**src/rtl/cpu_irq_timer_if.sv**
```systemverilog
// CPU-side register bus for cpu_irq_timer: look-ahead access strobes in,
// registered read data and interrupt lines out.
interface cpu_irq_timer_if;
    logic       cs;
    logic [3:0] addr;
    logic       we;
    logic [7:0] di;
    logic       ready;
    logic [7:0] dout;
    logic       irq;
    logic       nmi;

    modport master (
        output cs, addr, we, di, ready,
        input  dout, irq, nmi
    );

    modport slave (
        input  cs, addr, we, di, ready,
        output dout, irq, nmi
    );
endinterface

```
**src/rtl/cpu_irq_timer.sv**
```systemverilog
// Memory-mapped interval timer with prescaler, interrupt status/mask
// registers, software interrupt and pulse-stretched NMI for the cpu4510 bus.
module cpu_irq_timer #(
    parameter int NMI_PULSE = 2
) (
    input  logic           clk,
    input  logic           reset,
    cpu_irq_timer_if.slave bus
);
    localparam logic [3:0] NMI_LOAD = 4'(NMI_PULSE);

    logic [15:0] latch_q, latch_d;
    logic [15:0] count_q, count_d;
    logic [7:0]  pcnt_q, pcnt_d;
    logic [7:0]  pre_q, pre_d;
    logic        run_q, run_d;
    logic        oneshot_q, oneshot_d;
    logic [1:0]  isr_q, isr_d;
    logic [1:0]  imr_q, imr_d;
    logic [3:0]  nmi_cnt_q, nmi_cnt_d;
    logic [7:0]  do_q, do_d;

    logic        access, wr, tick, underflow, irq;
    logic [7:0]  rdata;

    assign access    = bus.cs & bus.ready;
    assign wr        = access & bus.we;
    assign tick      = run_q && (pcnt_q == 8'd0);
    assign underflow = tick && (count_q == 16'd0);
    assign irq       = |(isr_q & imr_q);

    always_comb begin
        rdata = 8'h00;
        case (bus.addr)
            4'd0:    rdata = count_q[7:0];
            4'd1:    rdata = count_q[15:8];
            4'd2:    rdata = {6'b0, oneshot_q, run_q};
            4'd3:    rdata = {irq, 5'b0, isr_q};
            4'd4:    rdata = {6'b0, imr_q};
            4'd6:    rdata = pre_q;
            default: rdata = 8'h00;
        endcase
    end

    always_comb begin
        latch_d   = latch_q;
        count_d   = count_q;
        pcnt_d    = pcnt_q;
        pre_d     = pre_q;
        run_d     = run_q;
        oneshot_d = oneshot_q;
        isr_d     = isr_q;
        imr_d     = imr_q;
        nmi_cnt_d = (nmi_cnt_q != 4'd0) ? nmi_cnt_q - 4'd1 : 4'd0;
        do_d      = (access && !bus.we) ? rdata : do_q;

        // Timer first; register writes below override where they collide.
        if (run_q) begin
            if (pcnt_q != 8'd0) begin
                pcnt_d = pcnt_q - 8'd1;
            end else begin
                pcnt_d = pre_q;
                if (count_q != 16'd0) begin
                    count_d = count_q - 16'd1;
                end else begin
                    count_d = latch_q;
                    if (oneshot_q) run_d = 1'b0;
                end
            end
        end

        // ISR clear is applied before hardware sets so a same-edge set wins.
        if (wr) begin
            case (bus.addr)
                4'd0: latch_d[7:0]  = bus.di;
                4'd1: latch_d[15:8] = bus.di;
                4'd2: begin
                    run_d     = bus.di[0];
                    oneshot_d = bus.di[1];
                    if (bus.di[2]) begin
                        count_d = latch_q;
                        pcnt_d  = pre_q;
                    end
                end
                4'd3: isr_d = isr_q & ~bus.di[1:0];
                4'd4: imr_d = bus.di[1:0];
                4'd5: begin
                    if (bus.di[0]) isr_d[1] = 1'b1;
                    if (bus.di[1]) nmi_cnt_d = NMI_LOAD;
                end
                4'd6: pre_d = bus.di;
                default: ;
            endcase
        end

        if (underflow) isr_d[0] = 1'b1;
    end

    always_ff @(posedge clk or negedge reset) begin
        if (!reset) begin
            latch_q   <= 16'hFFFF;
            count_q   <= 16'hFFFF;
            pcnt_q    <= 8'h00;
            pre_q     <= 8'h00;
            run_q     <= 1'b0;
            oneshot_q <= 1'b0;
            isr_q     <= 2'b00;
            imr_q     <= 2'b00;
            nmi_cnt_q <= 4'd0;
            do_q      <= 8'h00;
        end else begin
            latch_q   <= latch_d;
            count_q   <= count_d;
            pcnt_q    <= pcnt_d;
            pre_q     <= pre_d;
            run_q     <= run_d;
            oneshot_q <= oneshot_d;
            isr_q     <= isr_d;
            imr_q     <= imr_d;
            nmi_cnt_q <= nmi_cnt_d;
            do_q      <= do_d;
        end
    end

    assign bus.dout = do_q;
    assign bus.irq  = irq;
    assign bus.nmi  = (nmi_cnt_q != 4'd0);
endmodule

```
**src/flat_wrapper.sv**
```systemverilog
// flat-port wrapper written by rule: the top's interface ports become plain ports
module cpu_irq_timer_flat 
#(
    parameter int NMI_PULSE = 2
)
  (clk, reset, bus_cs, bus_addr, bus_we, bus_di, bus_ready, bus_dout, bus_irq, bus_nmi);
  cpu_irq_timer_if bus_i ();
  input  logic clk;
  input  logic reset;
  input wire logic [$bits(bus_i.cs)-1:0] bus_cs;
  input wire logic [$bits(bus_i.addr)-1:0] bus_addr;
  input wire logic [$bits(bus_i.we)-1:0] bus_we;
  input wire logic [$bits(bus_i.di)-1:0] bus_di;
  input wire logic [$bits(bus_i.ready)-1:0] bus_ready;
  output wire logic [$bits(bus_i.dout)-1:0] bus_dout;
  output wire logic [$bits(bus_i.irq)-1:0] bus_irq;
  output wire logic [$bits(bus_i.nmi)-1:0] bus_nmi;
  assign bus_i.cs = bus_cs;
  assign bus_i.addr = bus_addr;
  assign bus_i.we = bus_we;
  assign bus_i.di = bus_di;
  assign bus_i.ready = bus_ready;
  assign bus_dout = bus_i.dout;
  assign bus_irq = bus_i.irq;
  assign bus_nmi = bus_i.nmi;
  cpu_irq_timer #(.NMI_PULSE(NMI_PULSE)) u_core (.clk(clk), .reset(reset), .bus(bus_i));
endmodule
```
**config.mk**
```make
export PLATFORM = asap7
export DESIGN_NAME = cpu_irq_timer_flat
export DESIGN_NICKNAME = d
export VERILOG_FILES = /design/src/rtl/cpu_irq_timer_if.sv /design/src/rtl/cpu_irq_timer.sv /design/src/flat_wrapper.sv
export SDC_FILE = /design/constraint.sdc
export NUM_CORES = 1
export LEC_CHECK = 0
export BUFFER_PORTS_ARGS = -buffer_cell BUFx2_ASAP7_75t_R
export CELL_PAD_IN_SITES_DETAIL_PLACEMENT = 1
export CELL_PAD_IN_SITES_GLOBAL_PLACEMENT = 1
export CORE_ASPECT_RATIO = 1.1
export CORE_MARGIN = 2.5
export CORE_UTILIZATION = 54
export CORNER = BC
export CTS_CLUSTER_SIZE = 12
export DETAILED_ROUTE_END_ITERATION = 6
export PLACE_DENSITY_LB_ADDON = 0.1
export RECOVER_POWER = 50
export SLEW_MARGIN = 10
export SYNTH_ARGS = -nofsm -noshare
export SYNTH_HDL_FRONTEND = slang
export SYNTH_SLANG_ARGS = --single-unit
```
**constraint.sdc**
```tcl
# times in ps, capacitances in fF
create_clock -name clk -period 400 [get_ports clk]
set_clock_uncertainty 15 [all_clocks]
set_input_delay 40 -clock clk [delete_from_list [all_inputs] [get_ports clk]]
set_output_delay 40 -clock clk [all_outputs]
set_load 1 [all_outputs]
```
==> results.yml, run 1 <==
logic_synthesis:
  synth-seq-cells: 66
  synth_ff_type: "DFFASRHQNx1"
  synthArstFlopShare_pct: 100
  ys_warn_count: 1
  synth_cell_type_count: 38
  netlist_instances: 337
  synth_common_cells: "66 x DFFASRHQNx1, 46 x OA21x2, 44 x NAND2x1"
  netlist.area_leader.share_pct: 47.8
  yosysSeqAreaShare_pct: 47.8
  yosysTopAreaCell: "DFFASRHQNx1"
  synthTopCellsByArea: "DFFASRHQNx1 48%, OA21x2 9.0%, NAND2x1 7.3%"
  syn_area_sq_um: 52.4
  syn_avg_cell_area_sq_um: 0.155
  synth.most_common_cell: "DFFASRHQNx1"
power_and_ir_drop:
  p_per_area_nw_per_um2: 13200
  power.leakage_nw: 30.9
  ir_worst_vdd_mv: 3.36
setup_path:
  cp_max_fo: 22
  ff2ff_setup_slack_ps: 103
  cp_slowest_cell: "AO21x1"
  arrival_ps: 317
  cpPeakStageDelay_ps: 70
  critPathKind: "reg -> reg"
  crit_path_cell_trace: "AND4x2, AND4x2, AO21x1, AO32x1, AO21x1"
  cp.required_ps: 420
  cp-start-kind: "flop"
  reg2regPathDepth: 5
  timing.rr.start: "u_core.pcnt_q[1]"
  end_kind: "flop"
  r2r_end: "u_core.count_q[4]"
layout:
  multiInputGateArea_sq_um: 24.3
  final_util_pct: 64.9
  drive_gt1_share_pct: 33.6
  syn2layout_area_growth_pct: 15.6
  fill_cells: 693
  nNetsFinal: 455
  regArea_sq_um: 25.0
  antenna_cells: 0
floorplan:
  rows: 37
  pin_count: 27
  coreArea_sq_um: 93.3
  dieArea_sq_um: 221
  die_width_um: 14.4
  initial_core_util_pct: 56.1
  fp.dieH_um: 15.3
clocking:
  cts.clk_slew.worst_paths_ps: 25
  root_buffer: "BUFx2"
  numCtsBuffers: 9
  clockBufferDepth: 2
  cts_tree: "done"
  cts_sinks: 66
  clk_latency_ps: 47
  post_cts_resized: 0
  htreeDepth: 3
  postCtsSetupBuffers: 0
job:
  drv_cap: 0
global_route:
  grt_start_max_net_pins: 46
  grt_pass1_wl_um: 1860
  grt_pass1_vias: 3512
  grt_overflow: 0
  grt_usage_pct: 6.59
place:
  numPortBuffers: 26
  place_hpwl_um: 867
  place_congestion: 0.565
timing:
  tightest_slew_ps: 170
  hold_viol: 0
  final_max_slew_viol_count: 0
  fin_tns_setup_ps: 0
  fmax_mhz: 3370
  min_period_ps: 297
  setup_viol: 0
  rsz0062_at_grt: "no"
  relSlewSlack_pct: 47.0
  fin_crit_sh_pct: 74.3
hold_path:
  min_from: "bus_di[3]"
  min_to: "u_core.latch_q[11]"
  holdPathStages: 3
  hp-class: "in -> reg"
route:
  vias: 3666
  ant_nets: 0
  routed_wirelength_um: 1170
  drc: 0
  first_pass_iters: 4
  drt_iter0_markers: 148
  routed_via_density: 7.09
  wl_per_cell_um: 2.27
run_status:
  status: "finished clean"
[final cells by class]
class / instances / area share, %
sequential: 66 / 41.3
multi-input combinational: 223 / 40.2
timing repair buffer: 42 / 5.06
tie: 66 / 4.77
tap: 74 / 3.56
clock buffer: 14 / 2.65
inverter: 30 / 2.19
clock inverter: 2 / 0.289
[placed cells by master (no fill, tap or decap), types with 3 or more instances in the layout]
| cell | instances |
|---|---|
| XNOR2x2 | 12 |
| OA21x2 | 46 |
| OA22x2 | 3 |
| OR4x1 | 3 |
| INVx1 | 29 |
| OR3x1 | 7 |
| AND4x1 | 8 |
| OR2x2 | 7 |
| DFFASRHQNx1 | 66 |
| BUFx2 | 52 |
| OAI22x1 | 8 |
| OAI21x1 | 6 |
| NAND2x1 | 44 |
| XOR2x2 | 3 |
| BUFx12 | 3 |
| NOR2x1 | 6 |
| AND3x1 | 14 |
| AOI21x1 | 7 |
| AND2x2 | 6 |
| OA222x2 | 5 |
| OR5x1 | 3 |
| AND5x1 | 9 |
| AOI22x1 | 3 |
| AO21x1 | 9 |
| OA211x2 | 3 |
| TIEHIx1 | 66 |
[per-layer routing]
metal,part of all wire [%],track usage [%],wire length [um]
M7,0,0,0
M3,52,13.9,607
M2,35,13.8,408
M6,0,0,0
M5,4.0,2.28,47
M4,9.3,2.02,109
[logic make-up after synthesis]
logic type,Yosys count,share of synthesized area [%]
AOI/OAI and AO/OA,94,20.8
other,1,0.0835
buffers and inverters,47,5.73
xor gates and xnor gates,16,4.93
DFF,66,47.8
and+or+nand+nor,113,20.7
[how the worst max path moves through the flow]
stage / startpoint / to / slack [ps] / depth (start not counted)
after detailed placement: u_core.pcnt_q[1] / u_core.count_q[4] / 109 / 5
after global placement: u_core.pcnt_q[1] / u_core.count_q[4] / 113 / 5
after CTS: u_core.pcnt_q[1] / u_core.count_q[4] / 105 / 5
after floorplan: u_core.pcnt_q[1] / u_core.count_q[9] / 176 / 6
final: u_core.pcnt_q[1] / u_core.count_q[4] / 103 / 5
after global routing: u_core.pcnt_q[1] / u_core.count_q[4] / 96 / 5
[per-stage QoR]
step                hold WS [ps]  total power, mW  area, sq um  cells  worst slack, ps
finish                      4.75            0.800         60.6    517              103
global route               0.766            0.826         60.6    517             95.5
CTS                         1.68            0.800         60.5    515              105
detailed placement          25.6            0.613         57.8    486              109
global placement            24.6            0.606         57.8    486              113
floorplan                 -0.792            0.565         55.2    402              176
[state kept, by name, indices dropped and copies added, names as in the netlist]
signal            flops
u_core.isr_q          2
u_core.run_q          1
u_core.imr_q          2
u_core.latch_q       16
u_core.nmi_cnt_q      4
u_core.bus.dout       8
u_core.oneshot_q      1
u_core.pre_q          8
u_core.count_q       16
u_core.pcnt_q         8
[where the power goes]
group	internal, mW	total (mW)	switching [mW]
Combinational	0.141	0.241	0.0993
Clock	0.0978	0.190	0.0920
Sequential	0.301	0.369	0.0683
[critical path, delay by kind of cell (launching register included)]
| kind | cells | cell delay, ps |
|---|---|---|
| AO/OA/AOI/OAI | 3 | 118 |
| flip-flops | 1 | 57 |
| AND/OR/NAND/NOR | 2 | 89 |
[timing repair]
item / CTS / global route
endpoints found under the setup margin: 0 / 0
endpoints found under the hold margin: 36 / 2
hold buffers: 13 / 2
Note: power is estimated with default switching activity, not from simulation.
==> run 2, diff against run 1 <==
--- a/config.mk
+++ b/config.mk
@@ -10,7 +10,7 @@
 export CELL_PAD_IN_SITES_GLOBAL_PLACEMENT = 1
 export CORE_ASPECT_RATIO = 1.1
 export CORE_MARGIN = 2.5
-export CORE_UTILIZATION = 54
+export CORE_UTILIZATION = 50
 export CORNER = BC
 export CTS_CLUSTER_SIZE = 12
 export DETAILED_ROUTE_END_ITERATION = 6
==> constraint.sdc (replaced) <==
# times in ps, capacitances in fF
create_clock -name clk -period 291 [get_ports clk]
set_clock_uncertainty 15 [all_clocks]
set_input_delay 29.1 -clock clk [delete_from_list [all_inputs] [get_ports clk]]
set_output_delay 29.1 -clock clk [all_outputs]
set_load 1 [all_outputs]
==> run 2 against run 1 <==
  * Combinational power increased by 44%
  * Global-route usage decreased by 0.49 points
  * Clock power increased by 21%
  * Worst setup slack got worse by 69 ps
  * Sequential cell count unchanged
  * Clock-buffer cell count unchanged
  * Die area increased by 5.3%
  * Power increased by 35%
  * Via count increased by 0.27%
  * Highest routed layer unchanged
  * Critical path depth unchanged
==> results.yml, run 2 (same netlist as run 1, synthesis figures left out) <==
run_status:
  status: "finished clean"
global_route:
  grt_pass1_vias: 3367
  grt_pass1_wl_um: 1810
  grt_usage_pct: 6.10
  grt_start_max_net_pins: 25
  grt_overflow: 0
timing:
  final_max_slew_viol_count: 0
  setup_viol: 0
  min_period_ps: 257
  fin_crit_sh_pct: 88.4
  hold_viol: 0
  tightest_slew_ps: 100
  fmax_mhz: 3890
  rsz0062_at_grt: "no"
  fin_tns_setup_ps: 0
  relSlewSlack_pct: 68.6
layout:
  top_regs: "u_core.count_q: 16 flops, u_core.latch_q: 16 flops"
  drive_gt1_share_pct: 35.4
  mostFrequentLayoutCells: "66 x DFFASRHQNx1, 66 x TIEHIx1, 60 x BUFx2, 46 x OA21x2, 44 x NAND2x1"
  antenna_cells: 0
  fin_area_sq_um: 61.5
  multiInputGateArea_sq_um: 24.3
  nNetsFinal: 468
  final_util_pct: 60.1
  fill_cells: 713
  regArea_sq_um: 25.0
  syn2layout_area_growth_pct: 17.4
setup_path:
  cp.required_ps: 308
  arrival_ps: 274
  cp-start-kind: "flop"
  end_kind: "flop"
  critPathKind: "reg -> reg"
  cp_max_fo: 14
power_and_ir_drop:
  pwr-share-comb_pct: 32.3
  pwr-share-seq_pct: 46.4
  cellInternalPower_uw: 730
  swShare_pct: 32.3
  power.leakage_nw: 31.7
  p_per_area_nw_per_um2: 17500
  clockPowerShare_pct: 21.3
  power_mw: 1.08
  ir_worst_vdd_mv: 5.19
  net-switching-power_uw: 349
floorplan:
  dieArea_sq_um: 232
  pin_count: 27
  rows: 39
  initial_core_util_pct: 51.2
  coreArea_sq_um: 102
  fp.dieH_um: 15.7
  die_width_um: 14.8
clocking:
  root_buffer: "BUFx2"
  clk_latency_ps: 45
  numCtsBuffers: 9
  clockBufferDepth: 2
  cts_tree: "done"
  cts_sinks: 66
  cts.clk_slew.worst_paths_ps: 23
  post_cts_resized: 0
  htreeDepth: 3
route:
  m2_length_um: 445
  ant_nets: 0
  routed_via_density: 6.90
  first_pass_iters: 3
  dr_wl_m3_um: 592
  route.m4.wl_um: 82
  drt_iter0_markers: 96
  routed_wirelength_um: 1160
  vias: 3676
  drc: 0
  wl_per_cell_um: 2.18
place:
  place_area_sq_um: 58.5
  place_congestion: 0.585
  numPortBuffers: 26
  place_hpwl_um: 876
hold_path:
  hp-class: "in -> async"
job:
  drv_cap: 0
[run 2: cell types whose count changed in the layout (fill, tap and decap cells not counted), sizes merged]
cell  delta
BUF     +13
INV      -1
[run 2: repair_timing]
item / in CTS / in global routing
hold buffers: 21 / 0
hold endpoints to repair: 54 / 0
setup buffers: 0 / 0
[run 2: power groups by stage]
| stage | logic [mW] | registers (mW) | clock network [mW] |
|---|---|---|---|
| 4_1_cts | 0.349 | 0.500 | 0.231 |
| 3_5_place_dp | 0.341 | 0.509 | 0 |
| 3_3_place_gp | 0.336 | 0.507 | 0 |
| 6_report | 0.348 | 0.501 | 0.229 |
| 2_1_floorplan | 0.275 | 0.502 | 0 |
| 5_1_grt | 0.363 | 0.505 | 0.240 |
[run 2: worst paths after layout]
check                           slack, ps                from                 end  cells past startpoint
worst max-delay path                   34    u_core.pcnt_q[1]   u_core.count_q[0]                      5
worst min-delay path                    3               reset   u_core.latch_q[0]                      3
worst max register to register         34    u_core.pcnt_q[1]   u_core.count_q[0]                      5
worst min register to register         25  u_core.bus.dout[7]  u_core.bus.dout[7]                      1
max in group asynchronous             127               reset        u_core.run_q                      5
min in group clk                        4           bus_di[1]    u_core.oneshot_q                      3
[run 2: area by class of cell]
class,count,area share (%)
Sequential cell,66,40.7
Inverter,30,2.16
Clock buffer,14,2.35
Clock inverter,1,0.119
Timing Repair Buffer,55,6.76
Multi-Input combinational cell,223,39.5
Tap cell,78,3.70
Tie cell,66,4.69
[run 2: layer usage]
layer | vias up | GRT usage (%) | part of all wire, %
M1 | 1347 | - | -
M2 | 2129 | 13.6 | 38
M3 | 169 | 12.5 | 51
M4 | 31 | 1.50 | 7.0
M5 | 0 | 2.02 | 3.8
M6 | 0 | 0 | 0
M7 | - | 0 | 0
[run 2: per-stage QoR]
step | instances | worst slack, ps | hold slack (ps)
floorplan | 402 | 66.9 | -11.7
global placement | 497 | 44.3 | 24.6
detailed placement | 497 | 41.7 | 24.7
CTS | 533 | 37.4 | 1.84
global route | 533 | 29.8 | 0.572
finish | 533 | 33.8 | 3.49
[run 2: critical path, cell delays in order, from the launching register on]
cell and delay [ps]:
DFFASRHQNx1 57, AND4x2 38, AND4x2 40, AO21x1 41, BUFx6f 27, AO222x2 21
==> run 3, diff against run 2 <==
--- a/config.mk
+++ b/config.mk
@@ -6,15 +6,13 @@
 export NUM_CORES = 1
 export LEC_CHECK = 0
 export BUFFER_PORTS_ARGS = -buffer_cell BUFx2_ASAP7_75t_R
-export CELL_PAD_IN_SITES_DETAIL_PLACEMENT = 1
-export CELL_PAD_IN_SITES_GLOBAL_PLACEMENT = 1
 export CORE_ASPECT_RATIO = 1.1
 export CORE_MARGIN = 2.5
-export CORE_UTILIZATION = 50
+export CORE_UTILIZATION = 61
 export CORNER = BC
 export CTS_CLUSTER_SIZE = 12
 export DETAILED_ROUTE_END_ITERATION = 6
-export PLACE_DENSITY_LB_ADDON = 0.1
+export PLACE_DENSITY = 0.82
 export RECOVER_POWER = 50
 export SLEW_MARGIN = 10
 export SYNTH_ARGS = -nofsm -noshare
==> run 3 against run 2 <==
  * Die area down 12%
  * First-iteration DRC count grew 53%
  * Sequential power hardly changed
  * Global-route usage rose by 0.38 points
  * Final area rose by 0.31%
  * Critical path depth is the same
  * Register-to-register slack barely moved
  * Highest routed layer unchanged
  * Non-clock buffer count is 3 higher
  * Via count rose by 3.2%
  * Clock-buffer cell count stayed put
  * Hold slack worse by 1.6 ps
  * Critical endpoint unchanged
  * Sequential cell count is the same
==> results.yml, run 3 (same netlist as run 1, synthesis figures left out) <==
run_status:
  status: "finished clean"
route:
  wl_per_cell_um: 2.05
  ant_nets: 0
  routed_wirelength_um: 1090
  routed_via_density: 7.17
  route.m4.wl_um: 135
  first_pass_iters: 4
  dr_wl_m3_um: 540
  vias: 3794
  drt_iter0_markers: 147
  drc: 0
  m2_length_um: 354
place:
  numPortBuffers: 26
  place_congestion: 0.584
  place_hpwl_um: 794
power_and_ir_drop:
  p_per_area_nw_per_um2: 17900
  power.leakage_nw: 32.0
  ir_worst_vdd_mv: 4.40
  power_mw: 1.10
timing:
  relSlewSlack_pct: 72.6
  fin_tns_setup_ps: 0
  tightest_slew_ps: 87.5
  hold_viol: 0
  final_max_slew_viol_count: 0
  setup_viol: 0
  min_period_ps: 256
  rsz0062_at_grt: "no"
  fmax_mhz: 3900
  fin_crit_sh_pct: 88.1
setup_path:
  crit_path_cell_trace: "AND4x2, AND4x2, AO21x1, BUFx6f, AO222x2"
  cp-start-kind: "flop"
  cp_slowest_cell: "DFFASRHQNx1"
  cpPeakStageDelay_ps: 57
  arrival_ps: 274
  end_kind: "flop"
  path_common_cell: "AND4x2"
  cp_max_fo: 14
  cp.required_ps: 309
  critPathKind: "reg -> reg"
floorplan:
  rows: 35
  pin_count: 27
  die_width_um: 13.8
  coreArea_sq_um: 82.7
  initial_core_util_pct: 63.4
  fp.dieH_um: 14.7
  dieArea_sq_um: 204
job:
  drv_cap: 0
global_route:
  grt_pass1_wl_um: 1710
  grt_start_max_net_pins: 23
  grt_usage_pct: 6.49
  grt_pass1_vias: 3454
  grt_overflow: 0
hold_path:
  hp-class: "in -> async"
clocking:
  clk_latency_ps: 47
  htreeDepth: 3
  root_buffer: "BUFx2"
  cts_hold_buf: 22
  postCtsSetupBuffers: 0
  numCtsBuffers: 9
  post_cts_resized: 0
  cts.clk_slew.worst_paths_ps: 26
  cts_tree: "done"
  cts_sinks: 66
  clockBufferDepth: 2
layout:
  drive_gt1_share_pct: 35.9
  nNetsFinal: 471
  mostFrequentLayoutCells: "66 x DFFASRHQNx1, 66 x TIEHIx1, 63 x BUFx2, 46 x OA21x2, 44 x NAND2x1"
  regArea_sq_um: 25.0
  fill_cells: 420
  syn2layout_area_growth_pct: 17.8
  multiInputGateArea_sq_um: 24.3
  top_regs: "u_core.count_q: 16 flops, u_core.latch_q: 16 flops"
  antenna_cells: 0
run 3: cell count changes in the layout (fill, tap and decap cells not counted):
cell / previous run / this run
BUFx3: 5 / 4
INVx3: 1 / 0
INVx4: 0 / 1
INVx5: 0 / 1
BUFx2: 60 / 63
BUFx8: 1 / 2
run 3: per-layer routing:
layer  track usage [%]  vias to the layer above  share of wire, %
M3                13.2                      331                50
M7                   0                        -                 0
M6                   0                        0                 0
M2                14.0                     2065                33
M1                   -                     1355                 -
M5                2.78                        0               5.0
M4                1.63                       43                12
run 3: worst max-delay path: cells and delay by family, from the launching register on:
kind | cells | cell delay (ps)
AND/OR/NAND/NOR | 2 | 80
buffers and inverters | 1 | 25
flip-flops | 1 | 57
AO/OA/AOI/OAI | 2 | 59
run 3: final timing paths:
kind	start	slack, ps	to	cells after the start
hold reg to reg	u_core.latch_q[13]	25	u_core.count_q[13]	1
max in group asynchronous	reset	165	u_core.latch_q[3]	4
min in group clk	bus_ready	4	u_core.bus.dout[7]	4
setup / recovery	u_core.pcnt_q[1]	35	u_core.count_q[0]	5
hold / removal	reset	2	u_core.pre_q[4]	3
setup reg to reg	u_core.pcnt_q[1]	35	u_core.count_q[0]	5
run 3: layout make-up:
cell class | instances | share of cell area, %
sequential | 66 | 40.6
multi-input combinational | 223 | 39.4
timing repair buffer | 58 | 7.07
tie | 66 | 4.68
tap | 70 | 3.31
clock buffer | 14 | 2.51
inverter | 30 | 2.15
clock inverter | 2 | 0.307
run 3: power by group:
part	internal (mW)	switching, mW
clock network	0.127	0.127
registers	0.414	0.0875
logic	0.203	0.145
total	0.744	0.360
run 3: per-stage QoR:
step	hold WS [ps]	setup WS (ps)	utilization (%)	cell area, sq um	std cells
floorplan	-11.7	66.9	-	55.2	402
global placement	24.2	47.9	70.5	58.3	488
detailed placement	24.4	45.6	70.5	58.3	488
CTS	0.0592	39.5	74.5	61.6	526
global route	0.286	29.0	74.6	61.7	529
finish	1.89	34.6	74.6	61.7	529
